[src/rtl/char_pkg.sv]
// Shared state codes, screen geometry and default frame timings for the
// character sequencer, renderer and collision logic.
package char_pkg;

   // FSM state codes as seen by the renderer; 3'd7 is unused.
   typedef enum logic [2:0] {
      IDLE         = 3'd0,
      MOVE_FWD     = 3'd1,
      MOVE_BACK    = 3'd2,
      HITSTUN      = 3'd3,
      ATK_STARTUP  = 3'd4,
      ATK_ACTIVE   = 3'd5,
      ATK_RECOVERY = 3'd6
   } char_state_t;

   localparam int unsigned SPRITE_W = 64;
   localparam int unsigned SCREEN_W = 640;

   localparam logic [4:0] DEF_STARTUP_FRAMES  = 5'd5;
   localparam logic [4:0] DEF_ACTIVE_FRAMES   = 5'd2;
   localparam logic [4:0] DEF_RECOVERY_FRAMES = 5'd16;
   localparam logic [4:0] DEF_HITSTUN_FRAMES  = 5'd12;

   // Add with an 11-bit intermediate and clamp to hi, so no wrap-around.
   function automatic logic [9:0] sat_add(input logic [9:0] x,
                                          input logic [3:0] d,
                                          input logic [9:0] hi);
      logic [10:0] s;
      s = {1'b0, x} + {7'b0, d};
      return (s > {1'b0, hi}) ? hi : s[9:0];
   endfunction

   // Subtract with an 11-bit intermediate; bit 10 flags an underflow.
   function automatic logic [9:0] sat_sub(input logic [9:0] x,
                                          input logic [3:0] d,
                                          input logic [9:0] lo);
      logic [10:0] s;
      s = {1'b0, x} - {7'b0, d};
      return (s[10] || (s < {1'b0, lo})) ? lo : s[9:0];
   endfunction

endpackage

[src/rtl/btn_sync.sv]
// Two-flop synchroniser for a raw button, plus the level seen at the
// previous frame tick so a press is reported once per frame-sampled edge.
module btn_sync (
   input  logic clk,
   input  logic rst_n,
   input  logic frame_tick,
   input  logic btn,
   output logic level,
   output logic rise
);

   logic meta;
   logic sync;
   logic prev;

   // Bring the asynchronous button into the clk domain.
   always_ff @(posedge clk or negedge rst_n) begin
      if (!rst_n) begin
         meta <= 1'b0;
         sync <= 1'b0;
      end else begin
         meta <= btn;
         sync <= meta;
      end
   end

   // Remember the synced level as sampled at the last frame tick.
   always_ff @(posedge clk or negedge rst_n) begin
      if (!rst_n)
         prev <= 1'b0;
      else if (frame_tick)
         prev <= sync;
   end

   assign level = sync;
   assign rise  = sync & ~prev;

endmodule

[src/rtl/character_controller.sv]
// Per-player movement / attack / hitstun sequencer, advancing once per
// video frame and feeding the sprite renderer with registered outputs.
module character_controller
   import char_pkg::*;
#(
   parameter logic [9:0] X_INIT          = 10'd100,
   parameter logic [9:0] X_MIN           = 10'd0,
   parameter logic [9:0] X_MAX           = 10'(SCREEN_W - SPRITE_W),
   parameter logic [3:0] FWD_SPEED       = 4'd3,
   parameter logic [3:0] BACK_SPEED      = 4'd2,
   parameter logic [4:0] STARTUP_FRAMES  = DEF_STARTUP_FRAMES,
   parameter logic [4:0] ACTIVE_FRAMES   = DEF_ACTIVE_FRAMES,
   parameter logic [4:0] RECOVERY_FRAMES = DEF_RECOVERY_FRAMES,
   parameter logic [4:0] HITSTUN_FRAMES  = DEF_HITSTUN_FRAMES
) (
   input  logic       clk,
   input  logic       rst_n,
   input  logic       frame_tick,
   input  logic       btn_left,
   input  logic       btn_right,
   input  logic       btn_attack,
   input  logic       hit_received,
   output logic [9:0] x_pos,
   output logic [2:0] state,
   output logic       attacking,
   output logic [4:0] frame_cnt
);

   logic        left;
   logic        right;
   logic        att_edge;
   logic        hit_pend;
   logic        hit_now;
   char_state_t st;
   logic        unused_sync;
   logic        left_rise;
   logic        right_rise;
   logic        att_level;

   btn_sync u_sync_left (
      .clk        (clk),
      .rst_n      (rst_n),
      .frame_tick (frame_tick),
      .btn        (btn_left),
      .level      (left),
      .rise       (left_rise)
   );

   btn_sync u_sync_right (
      .clk        (clk),
      .rst_n      (rst_n),
      .frame_tick (frame_tick),
      .btn        (btn_right),
      .level      (right),
      .rise       (right_rise)
   );

   btn_sync u_sync_attack (
      .clk        (clk),
      .rst_n      (rst_n),
      .frame_tick (frame_tick),
      .btn        (btn_attack),
      .level      (att_level),
      .rise       (att_edge)
   );

   assign unused_sync = left_rise ^ right_rise ^ att_level;

   // A hit on the tick cycle itself is applied on that tick.
   assign hit_now = hit_pend | hit_received;

   // Hold a hit pulse until the next frame tick consumes it.
   always_ff @(posedge clk or negedge rst_n) begin
      if (!rst_n)
         hit_pend <= 1'b0;
      else if (frame_tick)
         hit_pend <= 1'b0;
      else if (hit_received)
         hit_pend <= 1'b1;
   end

   // Frame-rate FSM with registered position, state, counter and attack flag.
   always_ff @(posedge clk or negedge rst_n) begin
      if (!rst_n) begin
         st        <= IDLE;
         x_pos     <= X_INIT;
         frame_cnt <= '0;
         attacking <= 1'b0;
      end else if (frame_tick) begin
         if (hit_now) begin
            st        <= HITSTUN;
            frame_cnt <= '0;
            attacking <= 1'b0;
         end else begin
            case (st)
               IDLE, MOVE_FWD, MOVE_BACK: begin
                  frame_cnt <= '0;
                  if (att_edge) begin
                     st        <= ATK_STARTUP;
                     attacking <= 1'b1;
                  end else if (right && !left) begin
                     st        <= MOVE_FWD;
                     x_pos     <= sat_add(x_pos, FWD_SPEED, X_MAX);
                     attacking <= 1'b0;
                  end else if (left && !right) begin
                     st        <= MOVE_BACK;
                     x_pos     <= sat_sub(x_pos, BACK_SPEED, X_MIN);
                     attacking <= 1'b0;
                  end else begin
                     st        <= IDLE;
                     attacking <= 1'b0;
                  end
               end
               HITSTUN: begin
                  attacking <= 1'b0;
                  if (frame_cnt == HITSTUN_FRAMES - 5'd1) begin
                     st        <= IDLE;
                     frame_cnt <= '0;
                  end else begin
                     frame_cnt <= frame_cnt + 5'd1;
                  end
               end
               ATK_STARTUP: begin
                  attacking <= 1'b1;
                  if (frame_cnt == STARTUP_FRAMES - 5'd1) begin
                     st        <= ATK_ACTIVE;
                     frame_cnt <= '0;
                  end else begin
                     frame_cnt <= frame_cnt + 5'd1;
                  end
               end
               ATK_ACTIVE: begin
                  attacking <= 1'b1;
                  if (frame_cnt == ACTIVE_FRAMES - 5'd1) begin
                     st        <= ATK_RECOVERY;
                     frame_cnt <= '0;
                  end else begin
                     frame_cnt <= frame_cnt + 5'd1;
                  end
               end
               ATK_RECOVERY: begin
                  if (frame_cnt == RECOVERY_FRAMES - 5'd1) begin
                     st        <= IDLE;
                     frame_cnt <= '0;
                     attacking <= 1'b0;
                  end else begin
                     frame_cnt <= frame_cnt + 5'd1;
                     attacking <= 1'b1;
                  end
               end
               default: begin
                  st        <= IDLE;
                  frame_cnt <= '0;
                  attacking <= 1'b0;
               end
            endcase
         end
      end
   end

   assign state = st;

endmodule

[config.mk]
export PLATFORM = ihp-sg13g2
export DESIGN_NAME = character_controller
export DESIGN_NICKNAME = d
export VERILOG_FILES = /design/src/rtl/char_pkg.sv /design/src/rtl/btn_sync.sv /design/src/rtl/character_controller.sv
export SDC_FILE = /design/constraint.sdc
export NUM_CORES = 1
export LEC_CHECK = 0
export ABC_AREA = 1
export ABC_CLOCK_PERIOD_IN_PS = 1630
export BUFFER_PORTS_ARGS = -buffer_cell sg13g2_buf_2
export CAP_MARGIN = 20
export CORE_ASPECT_RATIO = 1.5
export CORE_MARGIN = 20
export CORE_UTILIZATION = 30
export DETAILED_ROUTE_END_ITERATION = 8
export MAX_ROUTING_LAYER = Metal4
export PLACE_DENSITY = 0.48
export SYNTH_ARGS = -nofsm -noshare
export SYNTH_HDL_FRONTEND = slang
export SYNTH_SLANG_ARGS = --single-unit
[constraint.sdc]
create_clock -name clk -period 1.63 [get_ports clk]
set_input_delay 0.0815 -clock clk [delete_from_list [all_inputs] [get_ports clk]]
set_output_delay 0.0815 -clock clk [all_outputs]
set_load 0.01 [all_outputs]
[ihp-sg13g2_excerpts/config.mk]
# Excerpt of ihp-sg13g2/config.mk
# A value set with ?= is a default, which the design's own settings replace.
export DONT_USE_CELLS += \
sg13g2_lgcp_1 \
sg13g2_sighold \
sg13g2_slgcp_1 \
sg13g2_dfrbp_2
export IO_PLACER_V ?= Metal2
export IO_PLACER_H ?= Metal3
export MIN_ROUTING_LAYER    ?= Metal2
export MAX_ROUTING_LAYER    ?= Metal5
[ihp-sg13g2_excerpts/tech.lef]
# Excerpt of ihp-sg13g2/lef/sg13g2_tech.lef
LAYER Metal1
  TYPE ROUTING ;
  DIRECTION HORIZONTAL ;
  PITCH 0.42 ;
  WIDTH 0.16 ;
END Metal1
LAYER Metal2
  TYPE ROUTING ;
  DIRECTION VERTICAL ;
  PITCH 0.48 ;
  WIDTH 0.20 ;
END Metal2
LAYER Metal3
  TYPE ROUTING ;
  DIRECTION HORIZONTAL ;
  PITCH 0.42 ;
  WIDTH 0.20 ;
END Metal3
LAYER Metal4
  TYPE ROUTING ;
  DIRECTION VERTICAL ;
  PITCH 0.48 ;
  WIDTH 0.20 ;
END Metal4
LAYER Metal5
  TYPE ROUTING ;
  DIRECTION HORIZONTAL ;
  PITCH 0.42 ;
  WIDTH 0.20 ;
END Metal5
# Excerpt of ihp-sg13g2/lef/sg13g2_stdcell.lef
SITE CoreSite
  CLASS CORE ;
  SIZE 0.48 BY 3.78 ;
END CoreSite
[ihp-sg13g2_excerpts/setRC.tcl]
# Excerpt of ihp-sg13g2/setRC.tcl
# kohm/um and pF/um, for estimates until the routed wires are extracted.
set_layer_rc -layer Metal2 -resistance 2.53519E-03 -capacitance 1.69121E-04
set_layer_rc -layer Metal3 -resistance 1.54329E-03 -capacitance 1.82832E-04
set_layer_rc -layer Metal4 -resistance 6.31424E-04 -capacitance 1.66454E-04
set_layer_rc -layer Metal5 -resistance 6.84051E-04 -capacitance 8.57431E-05
set_wire_rc -signal -resistance 2.07259E-03 -capacitance 1.73072E-04
set_wire_rc -clock -resistance 2.48603E-03 -capacitance 1.44812E-04
[ihp-sg13g2_excerpts/cells.lib]
/* An excerpt, not the whole library; the values are those that the flow read. It holds, for a
   selection of cell families, the type with the most total area after synthesis of the first run.
   Some cells of the worst setup path after synthesis of the first run are included. Delay tables
   are given for some arcs of that path. Other cells, attributes and tables are omitted. */
/* ihp-sg13g2/lib/sg13g2_stdcell_typ_1p20V_25C.lib */
library (sg13g2_stdcell_typ_1p20V_25C) {
  delay_model : table_lookup;
  capacitive_load_unit (1,pf);
  leakage_power_unit : "1pW";
  time_unit : "1ns";
  voltage_unit : "1V";
  input_threshold_pct_fall : 50;
  input_threshold_pct_rise : 50;
  nom_temperature : 25;
  nom_voltage : 1.2;
  output_threshold_pct_fall : 50;
  output_threshold_pct_rise : 50;
  slew_lower_threshold_pct_fall : 20;
  slew_lower_threshold_pct_rise : 20;
  slew_upper_threshold_pct_fall : 80;
  slew_upper_threshold_pct_rise : 80;
  operating_conditions (sg13g2_stdcell_typ_1p20V_25C) {
    process : 1;
    temperature : 25;
    voltage : 1.2;
  }
  lu_table_template (TIMING_DELAY_7x7ds1) {
    variable_1 : input_net_transition;
    variable_2 : total_output_net_capacitance;
  }
  cell (sg13g2_dfrbpq_1) {
    area : 48.9888;
    cell_leakage_power : 510.516;
    pin (Q) {
      direction : "output";
      function : "IQ";
      timing () {
        related_pin : "CLK";
        timing_sense : non_unate;
        timing_type : rising_edge;
        cell_fall (TIMING_DELAY_7x7ds1) {
          index_1 ("0.0186, 0.0966, 0.174, 0.3294, 0.6408, 1.263, 2.5074");
          index_2 ("0.001, 0.0234, 0.039, 0.0648, 0.108, 0.18, 0.3");
          values ( \
            "0.154285, 0.209118, 0.243731, 0.300859, 0.396453, 0.555453, 0.820278", \
            "0.191894, 0.246853, 0.281603, 0.338701, 0.434144, 0.593605, 0.857955", \
            "0.217177, 0.272107, 0.306819, 0.363899, 0.459339, 0.618299, 0.883161", \
            "0.253708, 0.308658, 0.343414, 0.400468, 0.495945, 0.654813, 0.919667", \
            "0.304544, 0.359502, 0.394272, 0.451322, 0.546755, 0.705678, 0.97054", \
            "0.373717, 0.428682, 0.463415, 0.520528, 0.615938, 0.774976, 1.03977", \
            "0.460282, 0.51517, 0.549932, 0.607023, 0.702482, 0.861511, 1.12629" \
          );
        }
      }
    }
    pin (CLK) {
      direction : "input";
      capacitance : 0.00276968;
    }
    pin (D) {
      direction : "input";
      capacitance : 0.00141962;
    }
    pin (RESET_B) {
      direction : "input";
      capacitance : 0.00508666;
    }
    ff (IQ,IQN) {
      clear : "RESET_B'";
      clocked_on : "CLK";
      next_state : "D";
    }
  }
  cell (sg13g2_inv_4) {
    area : 10.8864;
    pin (Y) {
      direction : "output";
      function : "!(A)";
      timing () {
        related_pin : "A";
        timing_sense : negative_unate;
        timing_type : combinational;
        cell_rise (TIMING_DELAY_7x7ds1) {
          index_1 ("0.0186, 0.0966, 0.174, 0.3294, 0.6408, 1.263, 2.5074");
          index_2 ("0.001, 0.0936, 0.156, 0.2592, 0.432, 0.72, 1.2");
          values ( \
            "0.01671, 0.0844096, 0.127816, 0.19952, 0.319393, 0.519524, 0.852236", \
            "0.031066, 0.126824, 0.17191, 0.243966, 0.363921, 0.563875, 0.897199", \
            "0.0379709, 0.16034, 0.210845, 0.285806, 0.406411, 0.6062, 0.939507", \
            "0.0459545, 0.212193, 0.275806, 0.363018, 0.491678, 0.694287, 1.02737", \
            "0.0547583, 0.287164, 0.373185, 0.487323, 0.642389, 0.864387, 1.20605", \
            "0.0626853, 0.384039, 0.507319, 0.662527, 0.868879, 1.14411, 1.53181", \
            "0.0663318, 0.503964, 0.678712, 0.903827, 1.19042, 1.56368, 2.05668" \
          );
        }
      }
    }
    pin (A) {
      direction : "input";
      capacitance : 0.0112211;
    }
  }
  cell (sg13g2_nand2_1) {
    area : 7.2576;
    cell_leakage_power : 81.2456;
    pin (Y) {
      direction : "output";
      function : "!(A*B)";
    }
    pin (A) {
      direction : "input";
      capacitance : 0.00288593;
    }
    pin (B) {
      direction : "input";
      capacitance : 0.00297812;
    }
  }
  cell (sg13g2_nand2b_2) {
    area : 14.5152;
    pin (Y) {
      direction : "output";
      function : "!(!A_N*B)";
      timing () {
        related_pin : "B";
        timing_sense : negative_unate;
        timing_type : combinational;
        cell_rise (TIMING_DELAY_7x7ds1) {
          index_1 ("0.0186, 0.0966, 0.174, 0.3294, 0.6408, 1.263, 2.5074");
          index_2 ("0.001, 0.0468, 0.078, 0.1296, 0.216, 0.36, 0.6");
          values ( \
            "0.0202435, 0.0865096, 0.129812, 0.201265, 0.320846, 0.520404, 0.852267", \
            "0.0386663, 0.129232, 0.174052, 0.245891, 0.36561, 0.564777, 0.897035", \
            "0.0476274, 0.162803, 0.213004, 0.287592, 0.407751, 0.60722, 0.939566", \
            "0.0583071, 0.215122, 0.278341, 0.36516, 0.493253, 0.695358, 1.02753", \
            "0.0696699, 0.29076, 0.37596, 0.489502, 0.644076, 0.865425, 1.2064", \
            "0.0788589, 0.387043, 0.50979, 0.664964, 0.869806, 1.14435, 1.532", \
            "0.0788599, 0.503476, 0.67855, 0.903463, 1.19085, 1.56368, 2.05773" \
          );
        }
      }
    }
    pin (A_N) {
      direction : "input";
      capacitance : 0.00219968;
    }
    pin (B) {
      direction : "input";
      capacitance : 0.00561566;
    }
  }
  cell (sg13g2_nor2_1) {
    area : 7.2576;
    cell_leakage_power : 82.9235;
    pin (Y) {
      direction : "output";
      function : "!(A+B)";
    }
    pin (A) {
      direction : "input";
      capacitance : 0.00304068;
    }
    pin (B) {
      direction : "input";
      capacitance : 0.00291906;
    }
  }
}
# Cells and area after synthesis of the first run, for the excerpt's cell types

Instances and area:

| cell                          | count | area of all instances (µm²) |
|---|---|---|
| dfrbpq_1                      | 27    | 1322.7 |
| nand2_1                       | 35    | 254.0 |
| nor2_1                        | 33    | 239.5 |
| nand2b_2                      | 1     | 14.5 |
| inv_4                         | 1     | 10.9 |
| types not in the excerpt (17) | 128   | 1137.6 |
| all cells                     | 225   | 2979.2 |

# Cell delays on the worst setup path before layout of the first run

Ideal clock, no wire load.

Kind: register -> register
Clock arrival at the launching flip-flop: 0.0000 ns

Arc by arc:

| cell     | arc    | edges      | input slew (ns) | load (pF) | cell delay (ns) | output arrival (ns) |
|---|---|---|---|---|---|---|
| dfrbpq_1 | CLK->Q | rise->fall | 0.0000          | 0.0388    | 0.2344          | 0.2344 |
| inv_4    | A->Y   | fall->rise | 0.1246          | 0.0087    | 0.0423          | 0.2767 |
| nand2_2  | A->Y   | rise->fall | 0.0344          | 0.0162    | 0.0669          | 0.3436 |
| nor2_2   | B->Y   | fall->rise | 0.0649          | 0.0110    | 0.0773          | 0.4209 |
| nand3_1  | A->Y   | rise->fall | 0.0700          | 0.0159    | 0.1561          | 0.5770 |
| nor3_2   | C->Y   | fall->rise | 0.1557          | 0.0140    | 0.1446          | 0.7215 |
| nand3_1  | A->Y   | rise->fall | 0.1398          | 0.0055    | 0.1104          | 0.8320 |
| nand2b_2 | B->Y   | fall->rise | 0.0890          | 0.0296    | 0.0918          | 0.9238 |
| nand2_2  | A->Y   | rise->fall | 0.0792          | 0.0060    | 0.0566          | 0.9804 |
| o21ai_1  | B1->Y  | fall->rise | 0.0413          | 0.0031    | 0.0409          | 1.0214 |
| nand2_1  | B->Y   | rise->fall | 0.0700          | 0.0028    | 0.0596          | 1.0810 |
| nand2_1  | A->Y   | fall->rise | 0.0344          | 0.0014    | 0.0282          | 1.1092 |

Data arrival time: 1.1092 ns
Required time: 1.5132 ns
Path slack: 0.4040 ns

==> impl_metrics.tcl, run 1 <==
set metrics [dict create \
    rsz0062_at_grt "false" \
    place.gp.congestion 0.5945 \
    yosysUniqueCellTypes 22 \
    tns_ns 0 \
    io_buffers 25 \
    drt-wirelength-per-cell_um 22.51 \
    yosys-top-cells-area "dfrbpq_1 (44%), nand2_1 (8.5%), nor2_1 (8.0%)" \
    ys_ff_latch 27 \
    fmax_mhz 704.8 \
    crit_required_ns 1.72 \
    post-synth-top-area-fraction_pct 44.40 \
    crit_path_start_kind "flop" \
    layout_commonest_cell "nand2_1" \
    synth_area_leader_cell "dfrbpq_1" \
    synth-main-ff-cell "dfrbpq_1" \
    hold_violations 0 \
    area_delta_synth_final_pct 14.86 \
    die_area_mm2 0.01967 \
    fin_worst_skew_ns 0.007849 \
    setup-violations-final 0 \
    layout.nets 279 \
    synthCells 225 \
    num_vias 1566 \
    cts_made_buffers 5 \
    drt_wl_total_um 6100 \
    placed_area_mm2 0.003271 \
    largest_reg_flops 10 \
    crit_arrival_ns 1.51 \
    fanout_violations 0 \
    power_frac_seq_pct 56.0 \
    clock_latency_ns 0.20 \
    grt_max_degree 9 \
    irDropWorstVdd_v 0.004422 \
    top_layer "Metal4" \
    grt_pass1_vias 1526 \
    final_cell_mix "nand2_1 (35), inv_1 (34), nor2_1 (33)" \
    power_switching_w 0.0006639 \
    grt_overflow 0 \
    worst_pin_slew_ns 0.2175 \
    p_total_w 0.002154 \
    grt_usage_pct 6.082 \
    pin_count 26 \
    wl_metal4_um 205 \
    internal_power_w 0.001489 \
    root_buffer "buf_4" \
    stdcell_area_mm2 0.003422 \
    start_util_pct 31.34 \
    grt_pass1_wl_um 9640 \
    drv_cap 0 \
    core_area_mm2 0.009506 \
    ys_seq_area_share_pct 44.40 \
    clock-sinks 27 \
    wl_metal3_um 2515 \
    pwr-share-clk_pct 12.3 \
    die_y_um 162.1 \
    p_leak_nw 383.0 \
    synth_area_mm2 0.002979 \
    crit_path_end_kind "flop" \
    avgSynthCellArea_um2 13.24 \
    critical_path_class "reg2reg" \
    h-tree-depth 2 \
    place_hpwl_um 4689 \
    yosysWarnings 1 \
    drcViolationCount 0 \
    clkTransAtPathRegs_ns 0.05 \
    detail-route-antenna-nets 0 \
    clk_path_buf_depth 2 \
    num_tap_cells 0 \
    finalMaxSlewViolations 0 \
    wl_metal2_um 3378 \
    n_antenna_cell 0 \
    status "completed" \
    p_sw_share_pct 30.83 \
    critPathMaxFanout 7 \
    syn-num-nets 232 \
    via_per_inst 5.779 \
    firstDrtPassIters 4 \
    die_w_um 121.4 \
    cts_tree "done" \
    slew_headroom_pct 91.32 \
    num_rows 31 \
    drive_gt1_share_pct 16.24 \
    drtIter0Drc 53 \
    antenna_found_initial 0 \
    power.share.combinational_pct 31.7 \
    period_share_pct 87.04 \
    min_period_ns 1.419 \
    finish.utilization_pct 36.00 \
    largest-register "x_pos" \
    hp-class "in2reg" \
    p_per_area_mw_per_mm2 629.3 \
]
synthesized netlist by cell type, types with 2 or more instances:
library cell  number
a21oi_1           14
buf_1              2
dfrbpq_1          27
inv_1             34
nand2_1           35
nand2_2            5
nand2b_1           4
nand3_1           17
nand4_1           13
nor2_1            33
nor2_2             3
nor2b_1            3
nor3_1             5
o21ai_1           15
xnor2_1            8
metrics by stage:
step / setup slack [ns] / hold slack, ns / cells
5_1_grt: 0.06005 / 0.04155 / 271
3_5_place_dp: 0.08911 / 0.1732 / 259
4_1_cts: 0.08526 / 0.03945 / 268
6_report: 0.2112 / 0.04530 / 271
2_1_floorplan: 0.4040 / 0.1137 / 225
3_3_place_gp: 0.07628 / 0.1737 / 259
area by class of cell:
type	instances	area [um^2]
Fill cell	667	6084
Multi-Input combinational cell	160	1437
Sequential cell	27	1323
Timing Repair Buffer	43	386.5
Inverter	35	197.8
Clock buffer	5	72.58
Clock inverter	1	5.443
worst paths after layout:
path,start,end,slack [ns],cells past startpoint
max in group asynchronous,rst_n,u_sync_left.meta$_DFF_PN0_,1.04,3
worst max-delay path,x_pos[1]$_DFFE_PN0P_,x_pos[5]$_DFFE_PN1P_,0.21,12
worst min register to register,u_sync_left.meta$_DFF_PN0_,u_sync_left.level$_DFF_PN0_,0.19,0
worst min-delay path,frame_tick,hit_pend$_DFFE_PN0P_,0.05,2
worst max register to register,x_pos[1]$_DFFE_PN0P_,x_pos[5]$_DFFE_PN1P_,0.21,12
min in group asynchronous,rst_n,x_pos[5]$_DFFE_PN1P_,0.14,1
timing repair:
action | 4_1_cts | 5_1_grt
setup buffers | 0 | 3
setup endpoints to repair | 0 | 4
resized for setup | 0 | 1
hold buffers | 3 | 0
hold endpoints to repair | 3 | 0
routing by layer:
metal	vias to the layer above	track usage, %
Metal1	848	-
Metal2	685	11.44
Metal3	33	6.654
Metal4	0	0
Metal5	-	-
power by group through the flow:
stage	clock, W	combinational (W)	sequential [W]
2_1_floorplan	0	0.000453	0.00120
3_3_place_gp	0	0.000691	0.00122
3_5_place_dp	0	0.000681	0.00122
4_1_cts	0.000280	0.000688	0.00121
5_1_grt	0.000305	0.000771	0.00122
6_report	0.000264	0.000683	0.00121
logic make-up after synthesis:
group / Yosys count / share of synthesized area, %
AND/OR/NAND/NOR: 121 / 34.53
buffers and inverters: 38 / 7.369
AO/OA/AOI/OAI: 30 / 9.195
flip-flops: 27 / 44.40
XOR/XNOR: 8 / 3.898
multiplexers: 1 / 0.6090
critical path: stages (launching register included):
cell and delay [ns]:
dfrbpq_1 0.25, inv_4 0.04, nand2_2 0.08, nor2_2 0.09, nand3_1 0.19, nor3_2 0.12
nand3_1 0.12, nand2b_2 0.09, buf_1 0.13, nor2_1 0.05, nor2_1 0.06, nand2_1 0.06
nand2_1 0.03
Note: power is estimated with default switching activity, not from simulation.
==> inputs of run 2 (changes only) <==
--- a/config.mk
+++ b/config.mk
@@ -10,7 +10,7 @@
 export BUFFER_PORTS_ARGS = -buffer_cell sg13g2_buf_2
 export CAP_MARGIN = 20
 export CORE_ASPECT_RATIO = 1.5
-export CORE_MARGIN = 20
+export CORE_MARGIN = 35
 export CORE_UTILIZATION = 30
 export DETAILED_ROUTE_END_ITERATION = 8
 export MAX_ROUTING_LAYER = Metal4
==> impl_metrics.tcl, run 2 (synthesis gave the netlist of run 1 again) <==
set metrics [dict create \
    status "completed" \
    grt_max_degree 9 \
    tns_ns 0 \
    multiInputGateArea_mm2 0.001437 \
    start_util_pct 31.34 \
    core_area_mm2 0.009506 \
    hold_ws_ns 0.03348 \
    finish.utilization_pct 36.36 \
    p_per_area_mw_per_mm2 627.0 \
    die_w_um 151.4 \
    layout_commonest_cell "nand2_1" \
    crit_path_start_kind "flop" \
    critPathMaxFanout 6 \
    grt_pass1_vias 1550 \
    clock_latency_ns 0.20 \
    drtIter0Drc 71 \
    via_per_inst 5.703 \
    die_area_mm2 0.02907 \
    cts_made_buffers 5 \
    use_metal4_pct 0 \
    detail-route-antenna-nets 0 \
    clk_path_buf_depth 2 \
    finalMaxSlewViolations 0 \
    io_buffers 25 \
    drt-wirelength-per-cell_um 23.98 \
    grt_use_metal3_pct 4.552 \
    crit_path_end_kind "flop" \
    root_buffer "buf_4" \
    fanout_violations 0 \
    final_cell_mix "nand2_1 (35), inv_1 (34), nor2_1 (33)" \
    num_vias 1574 \
    crit_required_ns 1.71 \
    largest-register "x_pos" \
    setup-violations-final 0 \
    num_tap_cells 0 \
    p_leak_nw 381.5 \
    num_rows 31 \
    crit_arrival_ns 1.50 \
    drive_gt1_share_pct 15.58 \
    ff_latch_area_mm2 0.001323 \
    critical_path_class "reg2reg" \
    grt_usage_pct 4.388 \
    hp-class "in2reg" \
    grt_pass1_wl_um 10480 \
    fillerInstances 671 \
    min_period_ns 1.416 \
    grt_overflow 0 \
    grt_util_metal2_pct 8.561 \
    layout.nets 284 \
    area_delta_synth_final_pct 16.02 \
    slew_headroom_pct 91.05 \
    drv_cap 0 \
    place_hpwl_um 5317 \
    die_y_um 192.1 \
    rsz0062_at_grt "false" \
    drcViolationCount 0 \
    pin_count 26 \
    irDropWorstVdd_v 0.002881 \
    fmax_mhz 706.4 \
    period_share_pct 86.85 \
    busiest_layer "Metal2" \
    cts_tree "done" \
    clock-sinks 27 \
    clkTransAtPathRegs_ns 0.05 \
    largest_reg_flops 10 \
    antenna_found_initial 0 \
    hold_violations 0 \
    worst_pin_slew_ns 0.2245 \
    fin_worst_skew_ns 0.01088 \
    drt_wl_total_um 6618 \
    firstDrtPassIters 4 \
    place.gp.congestion 0.5987 \
    n_antenna_cell 0 \
    h-tree-depth 2 \
]
==> run 2: through the flow <==
stage               total power, W  cells  setup slack [ns]  instance area [um^2]
global placement          0.001924    263           0.01424                  3299
finish                    0.002167    276            0.2144                  3456
floorplan                 0.001656    225            0.4040                  2979
detailed placement        0.001924    263           0.04476                  3299
CTS                       0.002190    272           0.02116                  3426
global route              0.002323    276           0.03888                  3456
==> run 2: worst paths after layout <==
| kind | endpoint | depth (start not counted) | slack, ns | startpoint |
|---|---|---|---|---|
| min reg2reg | u_sync_right.level$_DFF_PN0_ | 0 | 0.20 | u_sync_right.meta$_DFF_PN0_ |
| min in group asynchronous | x_pos[1]$_DFFE_PN0P_ | 1 | 0.12 | rst_n |
| min | hit_pend$_DFFE_PN0P_ | 2 | 0.03 | frame_tick |
| max | x_pos[6]$_DFFE_PN1P_ | 11 | 0.21 | state[1]$_DFFE_PN0P_ |
| max reg2reg | x_pos[6]$_DFFE_PN1P_ | 11 | 0.21 | state[1]$_DFFE_PN0P_ |
| max in group asynchronous | state[0]$_DFFE_PN0P_ | 3 | 1.10 | rst_n |
==> run 2: routing by layer <==
metal | wire [um] | vias up
Metal1 | - | 861
Metal2 | 3822 | 689
Metal3 | 2656 | 24
Metal4 | 139 | 0
Metal5 | 0 | -
==> run 2: cell type report <==
class,instances,area share [%]
sequential,27,38.27
multi-input combinational,160,41.57
inverter,35,5.722
timing repair buffer,48,12.18
clock buffer,5,2.100
clock inverter,1,0.1575
==> run 2: critical path, cell delays in order, from the launching register on <==
cell,delay [ns]
dfrbpq_1,0.24
nand2_1,0.08
inv_1,0.07
nor2_2,0.13
nand4_1,0.17
nand2b_1,0.15
nand2_2,0.07
inv_2,0.07
buf_1,0.14
nor2_1,0.09
nand2_1,0.06
nand2_1,0.03
==> run 2: power by group <==
part | total (W) | switching (W) | internal [W]
combinational | 0.000714 | 0.000411 | 0.000304
sequential | 0.00119 | 0.000120 | 0.00107
clock | 0.000260 | 0.000144 | 0.000116
total | 0.00217 | 0.000675 | 0.00149
==> run 2: timing repair <==
item,4_1_cts,5_1_grt
hold buffers,3,0
endpoints found under the hold margin,3,0
endpoints found under the setup margin,0,4
resized for setup,0,1
setup buffers,0,4
